`src/rtl/fft_pkg.sv`:
```
// Shared constants, state type and latency helper for the FFT stage sequencer.
package fft_pkg;

  localparam int N_LOG2_DEF   = 4;
  localparam int BFLY_LAT_DEF = 2;
  localparam int RD_LAT_DEF   = 1;

  typedef enum logic [1:0] {
    ST_IDLE  = 2'd0,
    ST_RUN   = 2'd1,
    ST_DRAIN = 2'd2,
    ST_DONE  = 2'd3
  } seq_state_e;

  // Cycles from a read strobe to the matching write-back.
  function automatic int pipe_lat(input int rd_lat, input int bfly_lat);
    return rd_lat + bfly_lat;
  endfunction

endpackage

```
`src/rtl/fft_addr_delay.sv`:
```
// Fixed-depth shift register carrying a valid bit plus payload; valid is
// clearable synchronously and by async reset, with an intermediate valid tap.
module fft_addr_delay
  import fft_pkg::*;
#(
  parameter int DEPTH = 3,
  parameter int WIDTH = 8,
  parameter int TAP   = 1
) (
  input  logic             clk_i,
  input  logic             rst_ni,
  input  logic             clr_i,
  input  logic             valid_i,
  input  logic [WIDTH-1:0] data_i,
  output logic             tap_valid_o,
  output logic             valid_o,
  output logic [WIDTH-1:0] data_o
);

  logic [DEPTH-1:0] vld_q;
  logic [WIDTH-1:0] dat_q [DEPTH];

  always_ff @(posedge clk_i or negedge rst_ni) begin
    if (!rst_ni) begin
      vld_q <= '0;
      for (int i = 0; i < DEPTH; i++) dat_q[i] <= '0;
    end else begin
      for (int i = DEPTH - 1; i > 0; i--) begin
        vld_q[i] <= vld_q[i-1] & ~clr_i;
        dat_q[i] <= dat_q[i-1];
      end
      vld_q[0] <= valid_i & ~clr_i;
      dat_q[0] <= data_i;
    end
  end

  assign tap_valid_o = vld_q[TAP-1];
  assign valid_o     = vld_q[DEPTH-1];
  assign data_o      = dat_q[DEPTH-1];

endmodule

```
`src/rtl/fft_stage_sequencer.sv`:
```
// Radix-2 DIT FFT stage/butterfly scheduler with read/write address and twiddle
// generation. Optional issue gate: define FFT_SEQ_HOLD_EN to add hold_i.
//
// state    | meaning
// ST_IDLE  | waiting for start_i
// ST_RUN   | issuing one butterfly per cycle (k = 0..N/2-1)
// ST_DRAIN | waiting PIPE_LAT cycles for the stage's writes to land
// ST_DONE  | one-cycle completion pulse
module fft_stage_sequencer
  import fft_pkg::*;
#(
  parameter int N_LOG2   = N_LOG2_DEF,
  parameter int BFLY_LAT = BFLY_LAT_DEF,
  parameter int RD_LAT   = RD_LAT_DEF
) (
  input  logic                       clk_i,
  input  logic                       rst_ni,
  input  logic                       start_i,
`ifdef FFT_SEQ_HOLD_EN
  input  logic                       hold_i,
`endif
  output logic                       busy_o,
  output logic                       done_o,
  output logic                       rd_en_o,
  output logic [N_LOG2-1:0]          rd_addr_a_o,
  output logic [N_LOG2-1:0]          rd_addr_b_o,
  output logic [N_LOG2-2:0]          twiddle_index_o,
  output logic                       bfly_valid_o,
  output logic                       wr_en_o,
  output logic [N_LOG2-1:0]          wr_addr_a_o,
  output logic [N_LOG2-1:0]          wr_addr_b_o,
  output logic [$clog2(N_LOG2)-1:0]  stage_o
);

  localparam int PIPE_LAT = pipe_lat(RD_LAT, BFLY_LAT);
  localparam int KW       = N_LOG2 - 1;
  localparam int SW       = $clog2(N_LOG2);
  localparam int DW       = $clog2(PIPE_LAT + 1);

  localparam logic [KW-1:0] K_LAST     = '1;
  localparam logic [SW-1:0] STAGE_LAST = SW'(N_LOG2 - 1);
  localparam logic [SW-1:0] TW_TOP     = SW'(KW);
  localparam logic [DW-1:0] DRAIN_LOAD = DW'(PIPE_LAT - 1);

  seq_state_e    state_q, state_d;
  logic [KW-1:0] k_q, k_d;
  logic [SW-1:0] stage_q, stage_d;
  logic [DW-1:0] drain_q, drain_d;
  logic          hold_w;
  logic          issue;
  logic          busy;
  logic          done;

`ifdef FFT_SEQ_HOLD_EN
  assign hold_w = hold_i;
`else
  assign hold_w = 1'b0;
`endif

  always_ff @(posedge clk_i or negedge rst_ni) begin
    if (!rst_ni) begin
      state_q <= ST_IDLE;
      k_q     <= '0;
      stage_q <= '0;
      drain_q <= '0;
    end else begin
      state_q <= state_d;
      k_q     <= k_d;
      stage_q <= stage_d;
      drain_q <= drain_d;
    end
  end

  always_comb begin
    state_d = state_q;
    k_d     = k_q;
    stage_d = stage_q;
    drain_d = drain_q;
    issue   = 1'b0;
    busy    = 1'b0;
    done    = 1'b0;
    unique case (state_q)
      ST_IDLE: begin
        if (start_i) begin
          state_d = ST_RUN;
          k_d     = '0;
          stage_d = '0;
        end
      end
      ST_RUN: begin
        busy = 1'b1;
        if (!hold_w) begin
          issue = 1'b1;
          if (k_q == K_LAST) begin
            state_d = ST_DRAIN;
            k_d     = '0;
            drain_d = DRAIN_LOAD;
          end else begin
            k_d = k_q + 1'b1;
          end
        end
      end
      ST_DRAIN: begin
        busy = 1'b1;
        if (drain_q == '0) begin
          if (stage_q == STAGE_LAST) begin
            state_d = ST_DONE;
          end else begin
            state_d = ST_RUN;
            stage_d = stage_q + 1'b1;
          end
        end else begin
          drain_d = drain_q - 1'b1;
        end
      end
      ST_DONE: begin
        busy    = 1'b1;
        done    = 1'b1;
        state_d = ST_IDLE;
        stage_d = '0;
      end
      default: state_d = ST_IDLE;
    endcase
  end

  // Address a inserts a zero at bit s of k; bit s of a is then always clear,
  // so OR-ing in the span is the same as adding it.
  logic [N_LOG2-1:0] kx, amask, addr_a, addr_b;
  logic [KW-1:0]     pos;
  logic [KW-1:0]     twiddle;
  logic [SW-1:0]     tw_sh;

  always_comb begin
    kx      = {1'b0, k_q};
    amask   = ~({N_LOG2{1'b1}} << stage_q);
    addr_a  = ((kx & ~amask) << 1) | (kx & amask);
    addr_b  = addr_a | (N_LOG2'(1) << stage_q);
    pos     = k_q & amask[KW-1:0];
    tw_sh   = TW_TOP - stage_q;
    twiddle = pos << tw_sh;
  end

  assign rd_en_o         = issue;
  assign rd_addr_a_o     = issue ? addr_a  : '0;
  assign rd_addr_b_o     = issue ? addr_b  : '0;
  assign twiddle_index_o = issue ? twiddle : '0;
  assign busy_o          = busy;
  assign done_o          = done;
  assign stage_o         = stage_q;

  fft_addr_delay #(
    .DEPTH (PIPE_LAT),
    .WIDTH (2 * N_LOG2),
    .TAP   (RD_LAT)
  ) u_delay (
    .clk_i       (clk_i),
    .rst_ni      (rst_ni),
    .clr_i       (state_q == ST_IDLE),
    .valid_i     (issue),
    .data_i      ({rd_addr_a_o, rd_addr_b_o}),
    .tap_valid_o (bfly_valid_o),
    .valid_o     (wr_en_o),
    .data_o      ({wr_addr_a_o, wr_addr_b_o})
  );

endmodule
```
`config.mk`:
```
export PLATFORM = ihp-sg13g2
export DESIGN_NAME = fft_stage_sequencer
export DESIGN_NICKNAME = d
export VERILOG_FILES = /design/src/rtl/fft_pkg.sv /design/src/rtl/fft_addr_delay.sv /design/src/rtl/fft_stage_sequencer.sv
export SDC_FILE = /design/constraint.sdc
export NUM_CORES = 1
export LEC_CHECK = 0
export CORE_MARGIN = 20
export CORE_UTILIZATION = 53
export DETAILED_ROUTE_END_ITERATION = 16
export DONT_BUFFER_PORTS = 1
export GPL_TIMING_DRIVEN = 1
export PLACE_DENSITY = 0.84
export SLEW_MARGIN = 20
export SYNTH_ARGS = -nofsm -noshare
export SYNTH_HDL_FRONTEND = slang
export SYNTH_HIERARCHICAL = 1
export SYNTH_SLANG_ARGS = --single-unit
export TNS_END_PERCENT = 20
```
`constraint.sdc`:
```
create_clock -name clk_i -period 0.8 [get_ports clk_i]
set_input_delay 0.16 -clock clk_i [delete_from_list [all_inputs] [get_ports clk_i]]
set_output_delay 0.16 -clock clk_i [all_outputs]
set_load 0.005 [all_outputs]
```
==> metrics.txt, run 1 <==
status finished with violations; failing checks setup timing; RSZ-0062 raised after global routing yes; CP required roughly 0.64 ns; die height approximately 110 um; CTS max path bufs 2; detailed-route via count between 800 and 900; simple-gate share of the synthesized area 0.135; gp weighted congestion roughly 0.49; largest family of logic cells by synthesized area simple AND/OR/NAND/NOR gates; P_int between 4000 and 5000 uW; FMAX about 1.1 GHz; clock group share of total power 0.143; switching power share of the total 0.218; I/O pins 29; area grow syn2layout 13.1%; Switch Pwr 1240 uW; drt pass-1 iters 4; Setup CP Type reg2out; Worst R2R End state_q[1]$_DFFE_PN0P_; area share of the largest cell type after synthesis 0.665; max-fanout violation count 0; Post-layout nets 154; fin. max-slew vios 0; syn_area_per_cell 21.0 um2; CTS root buffer buf_4; vias per cell ~5.9; max cap viols 0; first-pass GRT wire length approximately 6.0 mm; largest net degree at the start of global routing 37; tap cells 0; Final Cycle Share 1.16; reg-to-reg critical path startpoint k_q[0]$_DFFE_PN0P_; Final Critical Period about 0.93 ns; Clk Latency, worst-skew pair between 0.2 and 0.25 ns; Fill cells 232; Lkg Pwr between 0.1 and 0.15 uW; syn nets about 130; CTS tree done; Starting Density 0.552; Seq cells post-synth 36; initial antenna violation count 0; drt total wl between 3 and 4 mm; CTS H-tree lvls 3; Die X 111 um; routed length per instance approximately 24 um; post-synthesis compound-gate area fraction 0.0965; Finish-stage setup viols 14; Register-to-Register Path Depth 4; Rows 18; Yosys top cell by area dfrbpq_1; gr usage total 0.0469; CP Capture Type output pin; hpwl dp 2.64 mm; Sequential Area ~1800 um2; cts hold-fix bufs 0; synth unique cells 26; DRC viols 0; Least-Margin Pin Slew between 0.15 and 0.2 ns; arrival time worst endpoint about 0.77 ns; post-synthesis sequential area ratio 0.665; Worst Setup Start Kind flop; hold crit path type in2async; Seq pwr share 0.640; share of cells above drive strength 1 0.340; area of the core a little under 5000 um2; xor/xnor share of the synthesized area 0; Cell Pwr Density 1890 nW/um2; Ys Warns 4; setup_tns -1.17 ns; number of global-route vias before repair between 900 and 1000; DR iter-0 viols 69; flop2flop setup slack about 0.05 ns; Final Hold Fails 0; clk slew on worst S/H paths 0.04 ns; mapped cell area ~2700 um2; mux contribution to synthesized area 0.0205; IO buf count 0; Clock Sinks 36; final worst slack -0.125 ns; Num CTS Buffers 9; Slew HR 0.936; antenna-violating nets left 0; total gr overflow 0; Multi-input gate area 728 um2; die area about 12000 um2; Setup Skew roughly 0.0057 ns; crit-path max FO 7; peak supply drop 7.99 mV; ant diodes 0; combinational power share 0.217; Synth area leaders dfrbpq_1 67%, a21oi_1 4.4%, o21ai_1 3.4%; Power, Total around 5700 uW; Mapped Cells approximately 130
==> worst max-delay path by stage <==
stage               cells after the start  slack, ns                endpoint              startpoint
floorplan                               4       0.09      twiddle_index_o[2]  stage_o[1]$_DFFE_PN0P_
global placement                        4       0.05  drain_q[0]$_DFFE_PN0P_  state_q[0]$_DFFE_PN0P_
detailed placement                      3      0.008          rd_addr_b_o[2]  stage_o[1]$_DFFE_PN0P_
CTS                                     3      -0.13      twiddle_index_o[2]  stage_o[1]$_DFFE_PN0P_
global route                            3      -0.18      twiddle_index_o[2]  stage_o[1]$_DFFE_PN0P_
finish                                  3      -0.13          rd_addr_a_o[2]  stage_o[1]$_DFFE_PN0P_
==> state kept, by name (all words and copies together), names as in the netlist <==
register        count
stage_o             2
u_delay/dat_q      16
drain_q             2
state_q             2
k_q                 3
u_delay/vld_q       3
u_delay/data_o      8
==> repair_timing <==
action	CTS	global route
cloned	0	0
pin swaps	6	4
setup buffers	7	1
endpoints found under the setup margin	15	22
resized for setup	29	9
==> metal layers <==
layer   global-route usage  wire length, um  up-vias
Metal3              0.0601             1370       18
Metal5                   0                0        -
Metal1                   -                -      490
Metal4                   0               95        0
Metal2               0.138             2250      388
==> per-stage QoR <==
step | hold WS [ns] | cell area, um2 | util | std cells | worst slack (ns)
3_5_place_dp | 0.184 | 2630 | 0.549 | 132 | 0.00763
5_1_grt | 0.0233 | 3000 | 0.625 | 153 | -0.179
3_3_place_gp | 0.184 | 2630 | 0.549 | 132 | 0.0495
4_1_cts | 0.0427 | 2960 | 0.616 | 152 | -0.130
6_report | 0.0399 | 3000 | 0.625 | 153 | -0.125
2_1_floorplan | 0.184 | 2650 | - | 126 | 0.0895
==> final cells by class <==
type                    instances  area share
inverters                       8      0.0236
clock buffers                   9      0.0436
repair buffers                 28      0.0907
multi-input cells              68       0.243
clock inverters                 4     0.00726
flip-flops and latches         36       0.592
==> cells in the mapped netlist, drive strengths merged <==
cell / count
nor2: 11
o21ai: 10
nand2b: 1
a22oi: 2
a21o: 2
nand3b: 1
nor3: 2
and4: 1
nor4: 1
nand3: 2
or2: 1
and3: 1
nor2b: 9
inv: 8
a21oi: 13
mux2: 3
buf: 14
dfrbpq: 36
nand2: 8
==> critical path, cell delays in order (launching register included) <==
cell	delay, ns
dfrbpq_2	0.23
buf_1	0.10
nand3_1	0.10
a21oi_2	0.12
==> cell usage in the layout, fill, tap and decap left out, types with 4 or more instances in the layout <==
| cell | count |
|---|---|
| dfrbpq_1 | 29 |
| buf_1 | 17 |
| o21ai_1 | 10 |
| buf_4 | 10 |
| nor2b_1 | 8 |
| a21oi_1 | 8 |
| nor2_2 | 7 |
| inv_1 | 7 |
| dfrbpq_2 | 7 |
| buf_2 | 7 |
| nand2_2 | 5 |
| a21oi_2 | 5 |
| nor2_1 | 4 |
==> cell families after synthesis <==
family,after synthesis
and+or+nand+nor,38
DFF,36
AOI/OAI and AO/OA,27
buffers and inverters,22
muxes,3
==> power by group through the flow <==
stage	Combinational [uW]	Clock, uW	Sequential, uW
2_1_floorplan	864	0	3520
3_5_place_dp	930	0	3630
6_report	1230	810	3620
5_1_grt	1350	911	3680
4_1_cts	1160	837	3630
3_3_place_gp	890	0	3610
Note: power is estimated with default switching activity, not from simulation.
==> inputs of run 2 (changes only) <==
--- a/config.mk
+++ b/config.mk
@@ -6,11 +6,12 @@
 export NUM_CORES = 1
 export LEC_CHECK = 0
 export CORE_MARGIN = 20
-export CORE_UTILIZATION = 53
+export CORE_UTILIZATION = 61
+export CTS_BUF_LIST = sg13g2_buf_8
 export DETAILED_ROUTE_END_ITERATION = 16
 export DONT_BUFFER_PORTS = 1
 export GPL_TIMING_DRIVEN = 1
-export PLACE_DENSITY = 0.84
+export PLACE_DENSITY = 0.9
 export SLEW_MARGIN = 20
 export SYNTH_ARGS = -nofsm -noshare
 export SYNTH_HDL_FRONTEND = slang
==> constraint.sdc (replaced) <==
create_clock -name clk_i -period 1 [get_ports clk_i]
set_input_delay 0.2 -clock clk_i [delete_from_list [all_inputs] [get_ports clk_i]]
set_output_delay 0.2 -clock clk_i [all_outputs]
set_load 0.005 [all_outputs]
==> run 2 against run 1 <==
The run now ends clean. Power shrank 17%. Register-to-register slack better by 0.10 ns. Final area down 4.8%. First-iteration DRC count increased by 110%. Critical path type unchanged. Largest power group unchanged.
==> metrics.txt, run 2 (synthesis gave the netlist of run 1 again) <==
DR iter-0 viols 144 (+110%); Multi-input gate area 684 um2 (-6.0%); cts hold-fix bufs 0 (unchanged); Sequential Area 1770 um2 (-0.20%); final worst slack 0.0342 ns (+0.159 ns); CTS tree done; CTS H-tree lvls 3 (unchanged); post-route design area 2850 um2 (-4.8%); placed cell area 2560 um2 (-2.7%); wire length on Metal2 2.20 mm (-2.0%); largest net degree at the start of global routing 37 (unchanged); most frequent cells in the layout 31 x dfrbpq_1, 12 x a21oi_1, 12 x buf_1; arrival time worst endpoint 0.77 ns (about the same); IO buf count 0 (unchanged); CP Capture Type output pin; post-place setup slack 0.143 ns (+0.136 ns); DRC viols 0 (unchanged); Top reg by flops u_delay/dat_q; final cell count without fillers 139 (-9.2%); RSZ-0062 raised after global routing yes; Final Hold Fails 0 (unchanged); Die X 106 um (-4.3%); max cap viols 0 (unchanged); antenna-violating nets left 0 (unchanged); critical path, cell by cell inv_4 > nand2_2 > buf_2 > nor2_1; CTS root buffer buf_8; Power, Total 4700 uW (-17%); routed length per instance 28.3 um (+17%); vias per cell 6.67 (+14%); area of the core 3980 um2 (-17%); Fill cells 157 (-32%); max-fanout violation count 0 (unchanged); Finish-stage setup viols 0 (-14); share of cells above drive strength 1 0.216 (-0.124); ant diodes 0 (unchanged); Rows 16 (-2); Slew HR 0.934 (-0.00176); Post-layout nets 140 (-9.1%); switching power share of the total 0.213 (-0.00549); Switch Pwr 1000 uW (-19%); CTS max path bufs 2 (unchanged); Final Cycle Share 0.966; hold crit path type in2async; tap cells 0 (unchanged); fin. max-slew vios 0 (unchanged); total gr overflow 0 (unchanged); die height 106 um (-4.3%); Largest register FFs 16 (unchanged); CP required 0.80 ns (+0.16 ns); placed insts 123 (-6.8%); reg-to-reg critical path startpoint k_q[1]$_DFFE_PN0P_; gp weighted congestion 0.516 (+5.6%); drt pass-1 iters 4 (unchanged); area grow syn2layout 7.67%; Clock Sinks 36 (unchanged); first-pass GRT wire length 6.12 mm (+2.2%); hpwl dp 2.86 mm (+8.5%); status complete, no violations; Cell Pwr Density 1650 nW/um2 (-13%); Starting Density 0.667 (+0.114); Critical Path Start state_q[1]$_DFFE_PN0P_; peak supply drop 4.08 mV (-49%); FMAX roughly 1.0 GHz; Lkg Pwr 0.0920 uW (-31%); CP peak stage delay 0.20 ns (-0.03 ns); Setup CP Type reg2out; initial antenna violation count 0 (unchanged); combinational power share 0.163 (-0.054); Final Critical Period 0.966 ns; Least-Margin Pin Slew 0.165 ns (+0.00442 ns); Worst Setup Start Kind flop; Metal3 Wirelength 1.42 mm (+3.2%); die area 11200 um2 (-8.5%); number of global-route vias before repair 856 (-5.3%); P_int 3700 uW (-16%); CP max stage cell dfrbpq_2; I/O pins 29 (unchanged); Setup Skew 0.00397 ns (-0.00174 ns); clk slew on worst S/H paths 0.03 ns (about the same); clock group share of total power 0.221 (+0.078); drt total wl 3.94 mm (+5.9%); Seq pwr share 0.616 (-0.024); crit-path max FO 6 (-1); Metal4 wire length 313 um (+230%); most common cell after layout, fill and taps aside dfrbpq_1; Num CTS Buffers 9 (unchanged); detailed-route via count 927 (+3.5%); WHS 0.130 ns (+0.0903 ns); Clk Latency, worst-skew pair 0.17 ns (-0.04 ns); gr usage total 0.0543 (+0.00740)
-- run 2: cell types whose count changed in the layout (fill, tap and decap cells not counted), moves of 2 or more --
| cell | before | now |
|---|---|---|
| nor2_2 | 7 | 5 |
| dfrbpq_2 | 7 | 5 |
| buf_1 | 17 | 12 |
| nand2_1 | 3 | 6 |
| buf_8 | 3 | 9 |
| nand2_2 | 5 | 2 |
| buf_2 | 7 | 2 |
| a21oi_1 | 8 | 12 |
| a21oi_2 | 5 | 1 |
| buf_4 | 10 | 0 |
| dfrbpq_1 | 29 | 31 |
| nor2_1 | 4 | 6 |
-- run 2: cell type report --
cell class / instances / share of cell area
Clock inverter: 4 / 0.00763
Clock buffer: 9 / 0.0744
Inverter: 8 / 0.0203
Multi-Input combinational cell: 68 / 0.240
Timing Repair Buffer: 14 / 0.0369
Sequential cell: 36 / 0.621
-- run 2: critical path: cells and delay by family, from the launching register on --
kind | cells | cell delay, ns
simple gates | 2 | 0.23
buf+inv | 2 | 0.16
flops | 1 | 0.20
-- run 2: metal layers --
layer,share of wire,up-vias,GRT usage
Metal4,0.080,0,0
Metal1,-,460,-
Metal5,0,-,0
Metal2,0.56,404,0.156
Metal3,0.36,63,0.0727
-- run 2: per-stage QoR --
stage                     utilization  setup TNS, ns
after CTS                       0.705        -0.0209
after floorplan                     -              0
after detailed placement        0.645              0
final                           0.718              0
after global placement          0.645              0
after global routing            0.718        -0.0984
-- run 2: repair_timing --
item,in CTS,in global routing
endpoints found under the setup margin,7,12
pin swaps,1,2
resized for setup,3,9
setup buffers,0,3
-- run 2: worst paths after layout --
path,endpoint,slack [ns],cells past startpoint
max reg2reg,drain_q[1]$_DFFE_PN0P_,0.15,4
min,state_q[0]$_DFFE_PN0P_,0.13,0
max in group asynchronous,u_delay/data_o[3]$_DFF_PN0_,0.84,0
min reg2reg,u_delay/data_o[1]$_DFF_PN0_,0.19,0
max,twiddle_index_o[2],0.03,4
min in group clk_i,u_delay/data_o[1]$_DFF_PN0_,0.19,0
-- run 2: power by group through the flow --
stage	combinational [uW]	clock (uW)	sequential, uW
after floorplan	692	0	2810
after global placement	670	0	2890
after detailed placement	721	0	2910
after CTS	729	1060	2900
after global routing	855	1120	2950
final	767	1040	2900
==> inputs of run 3 (changes only) <==
--- a/config.mk
+++ b/config.mk
@@ -12,6 +12,7 @@
 export DONT_BUFFER_PORTS = 1
 export GPL_TIMING_DRIVEN = 1
 export PLACE_DENSITY = 0.9
+export RECOVER_POWER = 100
 export SLEW_MARGIN = 20
 export SYNTH_ARGS = -nofsm -noshare
 export SYNTH_HDL_FRONTEND = slang
==> run 3 against run 2 <==
Final cell count is the same. Highest routed layer unchanged. Routed wire length grew 0.53%. Core utilization is 0.46 points lower. Sequential power is essentially flat. Largest cell class unchanged. Register-to-register slack worse by 0.05 ns.
==> metrics.txt, run 3 (synthesis gave the netlist of run 1 again) <==
status complete, no violations; most common cell after layout, fill and taps aside dfrbpq_1; CP required 0.80 ns (about the same); drt total wl 3.96 mm (+0.53%); most frequent cells in the layout 31 x dfrbpq_1, 13 x buf_1, 12 x a21oi_1; hold crit path type in2async; Worst Setup EP twiddle_index_o[2]; Final Hold Fails 0 (unchanged); drt pass-1 iters 4 (unchanged); initial antenna violation count 0 (unchanged); Critical Path Start state_q[1]$_DFFE_PN0P_; IO buf count 0 (unchanged); Final Critical Period 0.981 ns (+0.0150 ns); RSZ-0062 raised after global routing yes; reg-to-reg critical path startpoint k_q[1]$_DFFE_PN0P_; Die X 106 um (unchanged); CTS H-tree lvls 3 (unchanged); antenna-violating nets left 0 (unchanged); gr usage total 0.0543 (unchanged); area grow syn2layout 6.98%; Finish-stage setup viols 0 (unchanged); number of global-route vias before repair 856 (unchanged); Num CTS Buffers 9 (unchanged); first-pass GRT wire length 6.12 mm (unchanged); CP max stage cell dfrbpq_2; Sequential Area 1770 um2 (unchanged); Worst path depth 4 (unchanged); vias per cell 6.64 (-0.43%); Fill cells 162 (+3.2%); Largest register FFs 16 (unchanged); share of cells above drive strength 1 0.187 (-0.0288); cts hold-fix bufs 0 (unchanged); Worst R2R End state_q[1]$_DFFE_PN0P_; total gr overflow 0 (unchanged); max cap viols 0 (unchanged); Slew HR 0.932 (-0.00198); Worst Path Buf+Inv 2 (unchanged); CP peak stage delay 0.20 ns (about the same); die height 106 um (unchanged); CTS max path bufs 2 (unchanged); detailed-route via count 923 (-0.43%); I/O pins 29 (unchanged); routed length per instance 28.5 um (+0.53%); FMAX 1.02 GHz (-1.5%); WHS 0.131 ns (+0.00104 ns); post-place setup slack 0.143 ns (unchanged); CTS tree done; Clock Sinks 36 (unchanged); final worst slack 0.0192 ns (-0.0150 ns); Register-to-Register Path Depth 4 (unchanged); fin. max-slew vios 0 (unchanged); setup_tns 0 ns (unchanged); placed cell area 2560 um2 (unchanged); CP Capture Type output pin; Starting Density 0.667 (unchanged); Rows 16 (unchanged); Worst Setup Start Kind flop; CTS root buffer buf_8; Setup CP Type reg2out; max-fanout violation count 0 (unchanged); DRC viols 0 (unchanged); Least-Margin Pin Slew 0.170 ns (+0.00496 ns); Lkg Pwr 0.0920 uW (about the same); Top reg by flops u_delay/dat_q; Top Family by Delay on Critical Path simple AND/OR/NAND/NOR gates; clk slew on worst S/H paths 0.03 ns (about the same); area of the core 3980 um2 (unchanged); largest net degree at the start of global routing 37 (unchanged); Final Cycle Share 0.981 (+0.0150); ant diodes 0 (unchanged); Multi-input gate area 670 um2 (-2.1%); peak supply drop 4.07 mV (about the same); die area 11200 um2 (unchanged); arrival time worst endpoint 0.78 ns (about the same); post-route design area 2840 um2 (-0.64%); crit-path max FO 6 (unchanged); hpwl dp 2.86 mm (unchanged); Power, Total 4690 uW (-0.31%); Clk Latency, worst-skew pair 0.17 ns (about the same); DR iter-0 viols 174 (+21%); Setup Skew 0.00349 ns (-0.000472 ns); gp weighted congestion 0.516 (unchanged); flop2flop setup slack 0.10 ns (-0.05 ns); Cell Pwr Density 1650 nW/um2 (+0.33%); tap cells 0 (unchanged); critical path, cell by cell inv_4 > nand2_2 > buf_1 > nor2_1; Post-layout nets 140 (unchanged)
-- run 3: cell types whose count changed in the layout (fill, tap and decap cells not counted) --
cell,change
buf_1,+1
buf_2,-1
inv_1,+1
inv_2,-1
nor2_1,+1
nor2_2,-1
nor4_1,+1
nor4_2,-1
-- run 3: cell type report --
cell class | count | share of cell area
inverters | 8 | 0.0198
clock buffers | 9 | 0.0749
flip-flops and latches | 36 | 0.625
multi-input cells | 68 | 0.236
repair buffers | 14 | 0.0365
clock inverters | 4 | 0.00768
-- run 3: metrics by stage --
step / instances / util
after floorplan: 126 / -
after global placement: 123 / 0.645
after detailed placement: 123 / 0.645
after CTS: 136 / 0.705
after global routing: 139 / 0.713
final: 139 / 0.713
-- run 3: worst min-delay path by stage --
stage	startpoint	to	slack, ns
after floorplan	u_delay/dat_q[18]$_DFF_PN0_	u_delay/dat_q[10]$_DFF_PN0_	0.18
after CTS	rst_ni	stage_o[0]$_DFFE_PN0P_	0.14
final	rst_ni	state_q[0]$_DFFE_PN0P_	0.13
after global placement	u_delay/dat_q[10]$_DFF_PN0_	u_delay/data_o[2]$_DFF_PN0_	0.18
after detailed placement	u_delay/dat_q[20]$_DFF_PN0_	u_delay/dat_q[12]$_DFF_PN0_	0.18
after global routing	rst_ni	stage_o[1]$_DFFE_PN0P_	0.12
-- run 3: power by group --
part / switching [uW] / total [uW] / internal [uW]
Combinational: 462 / 755 / 293
Sequential: 170 / 2900 / 2730
Clock: 366 / 1040 / 671
Total: 998 / 4690 / 3690
-- run 3: per-layer routing --
metal,track usage,wire (um),part of all wire
Metal3,0.0727,1450,0.37
Metal5,0,0,0
Metal2,0.156,2280,0.58
Metal4,0,221,0.056
-- run 3: worst reg2reg max path, stage by stage, from the launching register on --
cell	delay, ns
dfrbpq_1	0.24
buf_1	0.13
nand3_1	0.11
nor2_1	0.16
mux2_1	0.15
-- run 3: repair_timing --
action                                  in CTS  in global routing
endpoints found under the setup margin       7                 12
pin swaps                                    1                  2
setup buffers                                0                  3
gates resized for setup                      3                  9
